`src/rtl/pci_pkg.sv`:
```
// rtl/pci_pkg.sv - shared command codes, FSM states and active-low levels for the PCI target
package pci_pkg;

    localparam logic [3:0] CMD_MEM_READ  = 4'b0110;
    localparam logic [3:0] CMD_MEM_WRITE = 4'b0111;

    localparam logic ASSERTED   = 1'b0;
    localparam logic DEASSERTED = 1'b1;

    typedef enum logic [2:0] {
        IDLE  = 3'd0,
        WDATA = 3'd1,
        RTURN = 3'd2,
        RDATA = 3'd3,
        END   = 3'd4,
        BUSY  = 3'd5
    } pci_state_t;

endpackage

```
`src/rtl/pci_addr_decode.sv`:
```
// rtl/pci_addr_decode.sv - combinational address/command decode for the target window
//
// Ports:
//   AD_in     in  32  address as sampled in the address phase
//   C_BE      in  4   bus command in the address phase
//   hit       out 1   supported memory command inside the window
//   is_write  out 1   command is a memory write
//   start_ptr out 4   word index of AD_in within the window
module pci_addr_decode
    import pci_pkg::*;
#(
    parameter logic [31:0] BASE_ADDR = 32'h0000_1000,
    parameter int          DEPTH     = 10
) (
    input  logic [31:0] AD_in,
    input  logic [3:0]  C_BE,
    output logic        hit,
    output logic        is_write,
    output logic [3:0]  start_ptr
);

    localparam logic [31:0] LIMIT = BASE_ADDR + 32'(4 * DEPTH);

    logic in_range;
    logic cmd_ok;

    assign in_range = (AD_in >= BASE_ADDR) && (AD_in < LIMIT);
    assign cmd_ok   = (C_BE == CMD_MEM_WRITE) || (C_BE == CMD_MEM_READ);
    assign hit      = in_range && cmd_ok;
    assign is_write = (C_BE == CMD_MEM_WRITE);

    // The window is 64-byte aligned and at most 16 words, so inside the window
    // the word offset is simply the address bits [5:2].
    assign start_ptr = AD_in[5:2];

endmodule

```
`src/rtl/pci_target_ctrl.sv`:
```
// rtl/pci_target_ctrl.sv - PCI target controller driving DEVSEL#/TRDY# and the word memory port
//
// Ports:
//   clk, rst_n              clock, asynchronous active-low reset
//   FRAME, IRDY, C_BE       PCI master controls (active low)
//   AD_in / AD_out / AD_oe  sampled AD, read data toward the pads, pad enable
//   DEVSEL, TRDY            PCI target responses (active low)
//   mem_we, mem_addr        write strobe and shared word pointer
//   mem_wdata, mem_be       write data and active-high byte enables
//   mem_rdata               combinational memory read of mem_addr
module pci_target_ctrl
    import pci_pkg::*;
#(
    parameter logic [31:0] BASE_ADDR = 32'h0000_1000,
    parameter int          DEPTH     = 10
) (
    input  logic        clk,
    input  logic        rst_n,
    input  logic        FRAME,
    input  logic        IRDY,
    input  logic [3:0]  C_BE,
    input  logic [31:0] AD_in,
    output logic [31:0] AD_out,
    output logic        AD_oe,
    output logic        DEVSEL,
    output logic        TRDY,
    output logic        mem_we,
    output logic [3:0]  mem_addr,
    output logic [31:0] mem_wdata,
    output logic [3:0]  mem_be,
    input  logic [31:0] mem_rdata
);

    pci_state_t state, state_nxt;
    logic       frame_q, irdy_q;
    logic [3:0] ptr;

    logic       hit, is_write;
    logic [3:0] start_ptr;
    logic       addr_phase, can_decode, in_data, xfer;

    pci_addr_decode #(
        .BASE_ADDR (BASE_ADDR),
        .DEPTH     (DEPTH)
    ) u_decode (
        .AD_in     (AD_in),
        .C_BE      (C_BE),
        .hit       (hit),
        .is_write  (is_write),
        .start_ptr (start_ptr)
    );

    // A new transaction starts only when the bus was idle on the previous edge.
    assign addr_phase = (FRAME == ASSERTED) && (frame_q == DEASSERTED) && (irdy_q == DEASSERTED);
    assign can_decode = (state == IDLE) || (state == END);
    assign in_data    = (state == WDATA) || (state == RDATA);
    // TRDY is always asserted in the data states, so IRDY alone completes a phase.
    assign xfer       = in_data && (IRDY == ASSERTED);

    always_ff @(posedge clk or negedge rst_n) begin
        if (!rst_n) begin
            state   <= IDLE;
            frame_q <= DEASSERTED;
            irdy_q  <= DEASSERTED;
            ptr     <= 4'd0;
        end else begin
            state   <= state_nxt;
            frame_q <= FRAME;
            irdy_q  <= IRDY;
            if (can_decode && addr_phase && hit) begin
                ptr <= start_ptr;
            end else if (xfer) begin
                ptr <= (ptr == 4'(DEPTH - 1)) ? 4'd0 : ptr + 4'd1;
            end
        end
    end

    always_comb begin
        state_nxt = state;
        case (state)
            IDLE, END: begin
                if (addr_phase) begin
                    if (!hit)          state_nxt = BUSY;
                    else if (is_write) state_nxt = WDATA;
                    else               state_nxt = RTURN;
                end else begin
                    state_nxt = IDLE;
                end
            end
            WDATA, RDATA: begin
                if (xfer && FRAME == DEASSERTED)
                    state_nxt = END;
                else if (FRAME == DEASSERTED && IRDY == DEASSERTED)
                    state_nxt = END;
            end
            RTURN: state_nxt = RDATA;
            BUSY: begin
                if (FRAME == DEASSERTED && IRDY == DEASSERTED) state_nxt = IDLE;
            end
            default: state_nxt = IDLE;
        endcase
    end

    always_comb begin
        DEVSEL = DEASSERTED;
        TRDY   = DEASSERTED;
        AD_oe  = 1'b0;
        AD_out = 32'd0;
        mem_we = 1'b0;
        case (state)
            WDATA: begin
                DEVSEL = ASSERTED;
                TRDY   = ASSERTED;
                mem_we = (IRDY == ASSERTED);
            end
            RTURN: begin
                DEVSEL = ASSERTED;
            end
            RDATA: begin
                DEVSEL = ASSERTED;
                TRDY   = ASSERTED;
                AD_oe  = 1'b1;
                AD_out = mem_rdata;
            end
            default: ;
        endcase
    end

    assign mem_addr  = ptr;
    assign mem_wdata = AD_in;
    assign mem_be    = ~C_BE;

endmodule

```
`config.mk`:
```
export PLATFORM = asap7
export DESIGN_NAME = pci_target_ctrl
export DESIGN_NICKNAME = d
export VERILOG_FILES = /design/src/rtl/pci_pkg.sv /design/src/rtl/pci_addr_decode.sv /design/src/rtl/pci_target_ctrl.sv
export SDC_FILE = /design/constraint.sdc
export NUM_CORES = 1
export LEC_CHECK = 0
export ABC_CLOCK_PERIOD_IN_PS = 290
export BUFFER_PORTS_ARGS = -buffer_cell BUFx2_ASAP7_75t_R
export CAP_MARGIN = 20
export CORE_ASPECT_RATIO = 0.9
export CORE_MARGIN = 1
export CORE_UTILIZATION = 33
export CORNER = TC
export CTS_BUF_LIST = BUFx4_ASAP7_75t_R BUFx8_ASAP7_75t_R
export CTS_CLUSTER_DIAMETER = 8
export DETAILED_ROUTE_END_ITERATION = 8
export PLACE_DENSITY_LB_ADDON = 0.3
export REMOVE_ABC_BUFFERS = 1
export SLEW_MARGIN = 20
export SYNTH_ARGS = -nofsm -noshare
export SYNTH_HDL_FRONTEND = slang
export SYNTH_HIERARCHICAL = 1
export SYNTH_MINIMUM_KEEP_SIZE = 0
export SYNTH_SLANG_ARGS = --single-unit
```
`constraint.sdc`:
```
# times in ps, capacitances in fF
create_clock -name clk -period 290 [get_ports clk]
set_clock_uncertainty 15 [all_clocks]
set_input_delay 29 -clock clk [delete_from_list [all_inputs] [get_ports clk]]
set_output_delay 29 -clock clk [all_outputs]
set_load 2 [all_outputs]
```
**Yosys cells after proc, flatten, opt, wreduce, memory -nomap -nowiden**

Index checks and enable logic that the tools add are counted.

- Logic and storage cells: 53
- Bits in registers: 9
- Bits of input ports: 72
- Output and inout bits: 76

- Multiplexer cells: 15
- Add/subtract/negate cells: 1
- Magnitude comparators: 2
- Reduce and logical (&&, ||, !) cells: 18
- Bitwise operators: 3
- Equal/unequal tests: 10

Operator list:

| cell | count |
|---|---|
| $ge A32 B13 Y1 const B | 1 |
| $lt A32 B13 Y1 const B | 1 |
| $mux W32 | 1 |
| $mux W3 | 5 |
| $mux W4 | 3 |
| $pmux W3 S4 | 1 |
| $logic_and A1 B1 Y1 | 9 |
| $eq A4 B3 Y1 const B | 2 |
| $eq A3 B2 Y1 const B | 2 |
| $eq A3 B3 Y1 const B | 2 |
| $add A4 B1 Y4 const B | 1 |
| $eq A4 B4 Y1 const B | 1 |
| $mux W1 | 4 |
| $not A4 Y4 | 1 |
| $reduce_or A2 Y1 | 2 |
| $eq A3 B1 Y1 const B | 1 |
| $logic_not A3 Y1 | 1 |
| $logic_or A1 B1 Y1 | 3 |
| $ne A3 B1 Y1 const B | 1 |
| $reduce_or A3 Y1 | 1 |
| $mux W2 | 1 |
| $ne A2 B2 Y1 const B | 1 |
| $not A1 Y1 | 2 |
| $reduce_and A2 Y1 | 1 |
| $reduce_bool A2 Y1 | 1 |

**Logic depth before layout (Yosys ltp)**

Gate-level depths: netlist of the first run.

- Depth in word-level cells: 6
- Depth in mapped cells: 7

**Cells and area by module**

The synthesis of the first run kept the hierarchy.

By module, submodules not included:

| module | times used | area each (um^2) | cells an instance |
|---|---|---|---|
| pci_target_ctrl | 1 | 14.872 | 136 |
| pci_addr_decode | 1 | 1.691 | 20 |

**Worst setup path before layout of the first run**

No wires, ideal clock.

- Path type: in2reg
- From: in AD_in[8]
- To: reg ptr[2] (netlist: mem_addr[2])
- Buffers on the path: 0
- Stages: 7
- Slack: -11.0 ps
- Setup time: 18.8 ps
- Arrival time: 267.2 ps
- Path through: OR4x1 -> OR5x1 -> OR4x1 -> NOR2x1 -> AND5x2 -> AND2x2 -> AO21x2

- Cells in the longest elaborated chain, start to end: 5

RTL lines:

| item | RTL line | RTL |
|---|---|---|
| start, declared | pci_target_ctrl.sv:22 | `input logic [31:0] AD_in,` |
| $ge A32 B13 Y1 / $lt A32 B13 Y1 (equally long branches) | pci_addr_decode.sv:27 | `assign in_range = (AD_in >= BASE_ADDR) && (AD_in < LIMIT);` |
| $logic_and A1 B1 Y1 * | pci_addr_decode.sv:27 |  |
| $logic_and A1 B1 Y1 * | pci_addr_decode.sv:29 | `assign hit = in_range && cmd_ok;` |
| named net hit | pci_target_ctrl.sv:38 | `logic hit, is_write;` |
| $logic_and A1 B1 Y1 * | pci_target_ctrl.sv:70 | `if (can_decode && addr_phase && hit) begin` |
| $mux W4 / $reduce_bool A2 Y1 (equally long branches) | n/a |  |
| end signal, assigned | pci_target_ctrl.sv:71 | `ptr <= start_ptr;` |
| end signal, assigned | pci_target_ctrl.sv:73 | `ptr <= (ptr == 4'(DEPTH - 1)) ? 4'd0 : ptr + 4'd1;` |
| end, declared | pci_target_ctrl.sv:36 | `logic [3:0] ptr;` |

Mark *: on every way through the listed nets, which the timed path passes. The rest lies on a longest branch.
A chain may end at the register's enable or synchronous reset.

**Worst setup path in the final report of the first run**

- From: reg state[0]
- To: out AD_out[7]

- Cells in the longest elaborated chain, start to end: 2

RTL lines:

| item | RTL line | RTL |
|---|---|---|
| start, declared | pci_target_ctrl.sv:34 | `pci_state_t state, state_nxt;` |
| start signal, assigned | pci_target_ctrl.sv:67 | `state <= state_nxt;` |
| $eq A3 B2 Y1 | pci_target_ctrl.sv:110 | `case (state)` |
| $mux W32 | pci_target_ctrl.sv:110 |  |
| end, declared | pci_target_ctrl.sv:23 | `output logic [31:0] AD_out,` |

Every way passes these cells.

==> results of run 1 <==
[kinds of logic after synthesis]
group	Yosys count
AND/OR/NAND/NOR	68
buffers and inverters	61
AO/OA/AOI/OAI	14
flip-flops	9
XOR/XNOR	3
other	1
[through the flow]
| stage | power, W | instance area [um2] | TNS [ps] | utilization, % |
|---|---|---|---|---|
| final | 0.0003861 | 27.38 | 0 | 57.12 |
| after global routing | 0.0004010 | 27.38 | -141.5 | 57.12 |
| after CTS | 0.0003787 | 26.86 | -0.06942 | 56.02 |
| after detailed placement | 0.0003341 | 25.79 | -73.69 | 53.80 |
| after global placement | 0.0003334 | 25.79 | -65.38 | 53.80 |
| after floorplan | 0.0002335 | 13.53 | -33.30 | - |
[worst register-to-register path: stages (launching register included)]
cell	delay, ps
DFFASRHQNx1	76
BUFx3	36
AND4x1	45
AO22x1	30
OA21x2	22
[power by group through the flow]
stage | logic (W) | clock network (W) | registers (W)
after floorplan | 0.000149 | 0 | 0.0000841
after global placement | 0.000259 | 0 | 0.0000745
after detailed placement | 0.000259 | 0 | 0.0000748
after CTS | 0.000266 | 0.0000375 | 0.0000757
after global routing | 0.000285 | 0.0000391 | 0.0000765
final | 0.000274 | 0.0000369 | 0.0000755
[state kept, by name, indices dropped and copies added, names as in the netlist]
name / count
irdy_q: 1
mem_addr: 4
frame_q: 1
state: 3
[final cells by class]
class | instances | share of cell area [%]
inverter | 19 | 3.355
timing repair buffer | 155 | 43.45
tie | 9 | 1.438
clock buffer | 4 | 1.491
sequential | 9 | 12.46
tap | 48 | 5.112
multi-input combinational | 86 | 32.69
[layer usage]
layer | vias to the layer above | wire length [um] | part of all wire, % | GRT usage, %
M7 | - | 0 | 0 | 0
M6 | 0 | 0 | 0 | 0
M5 | 0 | 46 | 8.5 | 4.855
M4 | 62 | 104 | 19 | 5.947
M3 | 179 | 221 | 41 | 13.88
M2 | 798 | 169 | 31 | 14.19
M1 | 704 | - | - | -
[cell usage after synthesis, types with 2 or more instances]
cell | count | area [um2]
AND2x2 | 36 | 3.149
AND3x1 | 2 | 0.1750
AND4x1 | 2 | 0.2041
AO21x1 | 3 | 0.2624
AO22x1 | 2 | 0.2624
BUFx2 | 36 | 2.624
BUFx3 | 2 | 0.1750
BUFx6f | 4 | 0.5832
DFFASRHQNx1 | 9 | 3.412
INVx1 | 16 | 0.6998
NAND2x1 | 6 | 0.5249
NOR2x2 | 2 | 0.2916
OA21x2 | 6 | 0.6124
OR3x1 | 3 | 0.2624
OR4x1 | 7 | 0.7144
OR5x1 | 3 | 0.3499
XNOR2x2 | 2 | 0.3208
[worst paths after layout]
kind	from	cells past startpoint	to
max in group asynchronous	rst_n	4	irdy_q$_DFF_PN1_
worst max-delay path	state[0]$_DFFE_PN0P_	5	AD_out[7]
worst max register to register	state[1]$_DFFE_PN0P_	4	state[2]$_DFFE_PN0P_
min in group asynchronous	rst_n	4	mem_addr[3]$_DFFE_PN0P_
worst min-delay path	AD_in[3]	4	mem_addr[1]$_DFFE_PN0P_
worst min register to register	state[2]$_DFFE_PN0P_	2	state[2]$_DFFE_PN0P_
[repair_timing]
item	CTS	global route
hold buffers	7	0
endpoints found under the setup margin	32	32
setup buffers	0	0
endpoints found under the hold margin	11	0
pin swaps	1	12
gates resized for setup	1	18
cloned	1	0
==> impl_metrics.tcl, run 1 <==
set metrics [dict create \
    status "finished clean" \
    finalCritPeriodShare_pct 99.57 \
    place_congestion 0.5828 \
    cts.sinks 9 \
    drt_iter0_markers 3 \
    ys_seq_area_share_pct 20.60 \
    synthAdderAreaFrac_pct 0 \
    htreeDepth 1 \
    fillers 277 \
    setup_violations 0 \
    worstPathArrival_ps 245 \
    peakVddDrop_uv 2850 \
    synth_xor_area_share_pct 2.993 \
    num_vias 1743 \
    ys_types 32 \
    place_hpwl_um 463.3 \
    critPathKind "reg2out" \
    max_cap_viol_count 0 \
    dp_cells 318 \
    final_cell_mix "138 x BUFx2, 36 x AND2x2, 16 x INVx1" \
    fin_cells 330 \
    relSlewSlack_pct 81.92 \
    hp-class "in2reg" \
    drt-total-wl_um 542 \
    syn_inst 156 \
    cp_top_family "simple AND/OR/NAND/NOR gates" \
    p_per_area_mw_per_mm2 14100 \
    cp_slowest_cell "DFFASRHQNx1" \
    pwr-share-clk_pct 9.6 \
    grt_pass1_vias 1829 \
    synth_comb_area_leader "simple AND/OR/NAND/NOR gates" \
    dr.pass1.iters 2 \
    grt_pass1_wl_um 821 \
    dp_slack_ps -19.41 \
    worstMarginPinSlew_ps 57.86 \
    io_buffers 143 \
    layout_commonest_cell "BUFx2" \
    path_max_fanout 17 \
    cp_data_required_time_ps 246 \
    ant_nets 0 \
    p_switching_w 0.0001593 \
    reg2reg_slack_ps 51 \
    cts_buffers 3 \
    num_antenna_cells 0 \
    p_int_w 0.0002267 \
    power_leakage_nw 25.97 \
    die_h_um 8.720 \
    register_area_um2 3.412 \
    mappedNetlistArea_um2 16.56 \
    num_rows 24 \
    p_sw_share_pct 41.27 \
    cts_root_buf "BUFx4" \
    start_util_pct 34.55 \
    ys_seq_elements 9 \
    core-area_um2 47.94 \
    area_delta_synth_final_pct 65.32 \
    grt_max_degree 18 \
    clk_path_buf_depth 2 \
    rsz0062_at_grt "true" \
    path_cells "INVx4 > NAND2x2 > NOR2x2 > AND2x2 > BUFx2" \
    multi_input_area_um2 8.952 \
    async_flop_share_pct 100.0 \
    cts_tree "done" \
    worstSkewPairLatency_ps 47 \
    die-area_um2 82.55 \
    yosysWarnings 33 \
    drv_slew 0 \
    drcViolationCount 0 \
    fp.dieW_um 9.467 \
    clk_pin_slew_worst_paths_ps 14 \
    fin_hold_ws_ps 2.530 \
    post-route-min-period_ps 288.8 \
    overflow 0 \
    wl_per_cell_um 1.642 \
    setup_ws_ps 1.236 \
    combPwrFrac_pct 70.9 \
    slowest_delay_ps 69 \
    cp-start-kind "flop" \
    synthFlopType "DFFASRHQNx1" \
    grtUsageTotal_pct 7.823 \
    path_buf_inv 2 \
    hold_viol 0 \
    end_kind "output port" \
    ioPinCount 148 \
    final_nets 355 \
    drive_above_1_share_pct 76.24 \
    p_seq_share_pct 19.6 \
    clock.fmax_mhz 3463 \
    viasPerCell 5.282 \
    synthSimpleGateAreaFrac_pct 41.29 \
    synth_compound_area_share_pct 8.891 \
    syn_area_per_cell_um2 0.1062 \
]
Power figures use the tool's default switching activity.
==> inputs of run 2 (changes only) <==
--- a/config.mk
+++ b/config.mk
@@ -5,12 +5,12 @@
 export SDC_FILE = /design/constraint.sdc
 export NUM_CORES = 1
 export LEC_CHECK = 0
-export ABC_CLOCK_PERIOD_IN_PS = 290
+export ABC_CLOCK_PERIOD_IN_PS = 300
 export BUFFER_PORTS_ARGS = -buffer_cell BUFx2_ASAP7_75t_R
 export CAP_MARGIN = 20
 export CORE_ASPECT_RATIO = 0.9
 export CORE_MARGIN = 1
-export CORE_UTILIZATION = 33
+export CORE_UTILIZATION = 37
 export CORNER = TC
 export CTS_BUF_LIST = BUFx4_ASAP7_75t_R BUFx8_ASAP7_75t_R
 export CTS_CLUSTER_DIAMETER = 8
==> constraint.sdc (replaced) <==
# times in ps, capacitances in fF
create_clock -name clk -period 300 [get_ports clk]
set_clock_uncertainty 15 [all_clocks]
set_input_delay 60 -clock clk [delete_from_list [all_inputs] [get_ports clk]]
set_output_delay 60 -clock clk [all_outputs]
set_load 2 [all_outputs]
==> impl_metrics.tcl, run 2 (synthesis gave the netlist of run 1 again) <==
set metrics [dict create \
    p_total_w 0.0004252 \
    max_cap_viol_count 0 \
    rsz0062_at_grt "true" \
    path_max_fanout 6 \
    ant_nets 0 \
    cts_tree "done" \
    overflow 0 \
    io_buffers 143 \
    largest_reg_flops 4 \
    grt_max_degree 10 \
    end_kind "output port" \
    power_leakage_nw 30.73 \
    status "complete, but fails checks" \
    clk_pin_slew_worst_paths_ps 15 \
    cp-start-kind "flop" \
    hold_viol 0 \
    hp-class "in2reg" \
    post-route-min-period_ps 312.6 \
    viasPerCell 5.467 \
    cts_root_buf "BUFx4" \
    start_util_pct 37.99 \
    drt_iter0_markers 19 \
    ioPinCount 148 \
    grt_pass1_vias 1955 \
    p_per_area_mw_per_mm2 14490 \
    finalCritPeriodShare_pct 104.2 \
    cp_data_required_time_ps 225 \
    cts.sinks 9 \
    slowest_delay_ps 69 \
    clk_path_buf_depth 2 \
    num_vias 1826 \
    postPlaceCellArea_um2 26.00 \
    design_area_um2 29.34 \
    layout_commonest_cell "BUFx2" \
    drive_above_1_share_pct 76.39 \
    clock.fmax_mhz 3199 \
    worstPathArrival_ps 238 \
    path_cells "INVx4 > NAND2x2 > NOR2x1 > AND2x2 > BUFx2" \
    num_rows 23 \
    final_cell_mix "116 x BUFx2, 32 x AND2x2, 22 x BUFx3" \
    cts_buffers 3 \
    drcViolationCount 0 \
    fp.dieW_um 9.052 \
    area_delta_synth_final_pct 77.11 \
    setup_violations 32 \
    violations "setup timing" \
    peakVddDrop_uv 4528 \
    setup_ws_ps -12.59 \
    dr.pass1.iters 4 \
    relSlewSlack_pct 82.86 \
    cp_slowest_cell "DFFASRHQNx1" \
    place_congestion 0.5759 \
    die_h_um 8.347 \
    final_nets 361 \
    critPathKind "reg2out" \
    drv_slew 0 \
    die-area_um2 75.56 \
    drt-total-wl_um 574 \
    dp_slack_ps -41.77 \
    place_hpwl_um 470.6 \
    grtUsageTotal_pct 8.896 \
    grt_pass1_wl_um 833 \
    core-area_um2 43.59 \
    worstMarginPinSlew_ps 54.84 \
    worstSkewPairLatency_ps 47 \
    num_antenna_cells 0 \
    wl_per_cell_um 1.719 \
    htreeDepth 1 \
]
run 2: final timing paths:
path / cells past startpoint / endpoint / from / slack (ps)
setup / recovery: 5 / AD_out[29] / state[0]$_DFFE_PN0P_ / -13
hold / removal: 1 / frame_q$_DFF_PN1_ / FRAME / 7
setup reg to reg: 6 / mem_addr[2]$_DFFE_PN0P_ / state[2]$_DFFE_PN0P_ / 52
hold reg to reg: 2 / mem_addr[3]$_DFFE_PN0P_ / mem_addr[3]$_DFFE_PN0P_ / 78
max in group asynchronous: 2 / frame_q$_DFF_PN1_ / rst_n / 227
min in group asynchronous: 2 / state[1]$_DFFE_PN0P_ / rst_n / 13
run 2: layout make-up:
cell class / instances / area, um2
sequential: 9 / 3.412
timing repair buffer: 158 / 13.30
fill: 241 / 14.26
multi-input combinational: 89 / 9.564
inverter: 19 / 0.9185
tap: 46 / 1.341
tie: 9 / 0.3937
clock buffer: 4 / 0.4082
run 2: where the power goes:
group | internal [W] | switching [W]
registers | 0.0000551 | 0.0000158
logic | 0.000174 | 0.000144
clock network | 0.0000237 | 0.0000123
run 2: layer usage:
| metal | wire (um) | GRT usage [%] | vias up | part of all wire (%) |
|---|---|---|---|---|
| M7 | 0 | 0 | - | 0 |
| M6 | 0 | 0 | 0 | 0 |
| M5 | 61 | 6.523 | 0 | 11 |
| M4 | 102 | 6.338 | 82 | 18 |
| M3 | 249 | 16.37 | 182 | 43 |
| M2 | 161 | 15.15 | 843 | 28 |
| M1 | - | - | 719 | - |
run 2: critical path: cells and delay by family, from the launching register on:
family	cells	cell delay, ps
flip-flops	1	69
buffers and inverters	2	34
AND/OR/NAND/NOR	3	86
run 2: metrics by stage:
| step | cells | hold slack [ps] | util, % | setup TNS [ps] |
|---|---|---|---|---|
| 2_1_floorplan | 122 | 18.33 | - | -115.7 |
| 4_1_cts | 333 | 7.098 | 65.48 | -237.9 |
| 3_3_place_gp | 319 | 46.98 | 59.63 | -186.1 |
| 3_5_place_dp | 319 | 47.74 | 59.63 | -201.6 |
| 6_report | 334 | 7.427 | 67.29 | -308.0 |
| 5_1_grt | 334 | 6.729 | 67.29 | -519.6 |
run 2: timing repair:
action	in CTS	in global routing
setup buffers	5	1
endpoints found under the setup margin	34	33
gates resized for setup	43	12
pin swaps	29	11
hold buffers	1	0
endpoints found under the hold margin	7	0
cloned	4	0
==> inputs of run 3 (changes only) <==
--- a/config.mk
+++ b/config.mk
@@ -10,12 +10,13 @@
 export CAP_MARGIN = 20
 export CORE_ASPECT_RATIO = 0.9
 export CORE_MARGIN = 1
-export CORE_UTILIZATION = 37
+export CORE_UTILIZATION = 35
 export CORNER = TC
-export CTS_BUF_LIST = BUFx4_ASAP7_75t_R BUFx8_ASAP7_75t_R
+export CTS_BUF_LIST = BUFx8_ASAP7_75t_R
 export CTS_CLUSTER_DIAMETER = 8
 export DETAILED_ROUTE_END_ITERATION = 8
 export PLACE_DENSITY_LB_ADDON = 0.3
+export RECOVER_POWER = 25
 export REMOVE_ABC_BUFFERS = 1
 export SLEW_MARGIN = 20
 export SYNTH_ARGS = -nofsm -noshare
==> impl_metrics.tcl, run 3 (synthesis gave the netlist of run 1 again) <==
set metrics [dict create \
    status "complete, but fails checks" \
    violations "setup timing" \
    combPwrFrac_pct 72.7 \
    drt-total-wl_um 571 \
    num_vias 1808 \
    drv_slew 0 \
    cts.sinks 9 \
    overflow 0 \
    grt_pass1_wl_um 889 \
    cts_tree "done" \
    p_total_w 0.0004318 \
    core-area_um2 44.60 \
    grtUsageTotal_pct 9.019 \
    viasPerCell 5.462 \
    io_buffers 143 \
    clk_path_buf_depth 2 \
    p_per_area_mw_per_mm2 14730 \
    worstPathArrival_ps 232 \
    cts_root_buf "BUFx8" \
    grt_pass1_vias 1940 \
    place_hpwl_um 475.7 \
    p_sw_share_pct 39.84 \
    cp-start-kind "flop" \
    drive_above_1_share_pct 75.79 \
    setup_violations 32 \
    relSlewSlack_pct 81.99 \
    finalSetupTns_ps -167.4 \
    power_leakage_nw 30.83 \
    pwr-share-clk_pct 11.0 \
    post-route-min-period_ps 306.9 \
    die-area_um2 78.87 \
    die_h_um 8.526 \
    path_max_fanout 7 \
    drt_iter0_markers 9 \
    place_congestion 0.5933 \
    start_util_pct 37.14 \
    worstSkewPairLatency_ps 42 \
    num_rows 23 \
    clk_pin_slew_worst_paths_ps 11 \
    hold_viol 0 \
    dp_cells 320 \
    fillers 252 \
    setup_ws_ps -6.873 \
    area_delta_synth_final_pct 76.94 \
    final_cell_mix "115 x BUFx2, 33 x AND2x2, 22 x BUFx6f" \
    p_switching_w 0.0001720 \
    largest_reg_flops 4 \
    max_cap_viol_count 0 \
    hp-class "in2async" \
    p_seq_share_pct 16.3 \
    drcViolationCount 0 \
    hold_buffers 0 \
    end_kind "output port" \
    register_area_um2 3.412 \
    final_nets 358 \
    rsz0062_at_grt "true" \
    layout_commonest_cell "BUFx2" \
    cts_buffers 3 \
    peakVddDrop_uv 4607 \
    worstMarginPinSlew_ps 57.64 \
    multi_input_area_um2 9.506 \
    critPathKind "reg2out" \
    clock.fmax_mhz 3259 \
    ant_nets 0 \
    htreeDepth 1 \
    num_antenna_cells 0 \
    ioPinCount 148 \
    fin_cells 331 \
    grt_max_degree 10 \
    dr.pass1.iters 2 \
    cp_data_required_time_ps 225 \
    finalCritPeriodShare_pct 102.3 \
    fp.dieW_um 9.251 \
    dp_slack_ps -44.45 \
    p_int_w 0.0002597 \
    wl_per_cell_um 1.725 \
]
==> run 3: cell count changes in the layout (fill, tap and decap cells not counted) <==
cell | before | now
AND2x2 | 32 | 33
AND2x4 | 4 | 3
BUFx2 | 116 | 115
BUFx3 | 22 | 18
BUFx4 | 4 | 0
BUFx6f | 20 | 22
BUFx8 | 0 | 3
INVx1 | 16 | 17
==> run 3: layout make-up <==
class / instances / share of cell area (%)
clock buffers: 3 / 1.791
clock inverters: 1 / 0.1493
tie cells: 9 / 1.343
well taps: 46 / 4.577
inverters: 19 / 3.134
multi-input cells: 89 / 32.44
flip-flops and latches: 9 / 11.64
repair buffers: 155 / 44.93
==> run 3: final timing paths <==
path | startpoint | to | slack (ps) | depth (start not counted)
max | state[0]$_DFFE_PN0P_ | AD_out[27] | -7 | 5
max reg2reg | state[1]$_DFFE_PN0P_ | state[2]$_DFFE_PN0P_ | 61 | 5
min in group clk | FRAME | frame_q$_DFF_PN1_ | 14 | 1
max in group asynchronous | rst_n | frame_q$_DFF_PN1_ | 238 | 1
min reg2reg | mem_addr[3]$_DFFE_PN0P_ | mem_addr[3]$_DFFE_PN0P_ | 78 | 2
min | rst_n | mem_addr[3]$_DFFE_PN0P_ | 4 | 1
==> run 3: critical path, cell delays in order, from the launching register on <==
cell and delay [ps]:
DFFASRHQNx1 68, INVx4 13, NAND2x2 30, NOR2x2 29
AND2x2 30, BUFx6f 17
==> run 3: through the flow <==
| stage | instance area [um2] | hold slack (ps) | util (%) |
|---|---|---|---|
| after global routing | 29.31 | 4.388 | 65.71 |
| after global placement | 26.08 | 47.32 | 58.48 |
| after CTS | 28.58 | 3.984 | 64.07 |
| final | 29.31 | 3.815 | 65.71 |
| after floorplan | 13.53 | 18.33 | - |
| after detailed placement | 26.08 | 47.49 | 58.48 |
==> run 3: power by group through the flow <==
stage               combinational [W]   clock, W  sequential [W]
global route                 0.000327  0.0000493       0.0000711
detailed placement           0.000252          0       0.0000720
floorplan                    0.000144          0       0.0000813
CTS                          0.000302  0.0000481       0.0000701
global placement             0.000252          0       0.0000719
finish                       0.000314  0.0000474       0.0000703
==> run 3: what timing repair did <==
| item | 4_1_cts | 5_1_grt |
|---|---|---|
| resized for setup | 44 | 11 |
| setup endpoints to repair | 36 | 33 |
| pin swaps | 28 | 14 |
| gates cloned | 4 | 0 |
| setup buffers | 2 | 1 |
==> run 3: routing by layer <==
layer | part of all wire [%] | routed length [um] | global-route usage (%) | vias to the layer above
M3 | 43 | 247 | 17.18 | 182
M5 | 12 | 68 | 6.207 | 0
M4 | 15 | 87 | 6.844 | 86
M2 | 29 | 167 | 14.71 | 827
M6 | 0 | 0 | 0 | 0
M7 | 0 | 0 | 0 | -
M1 | - | - | - | 713
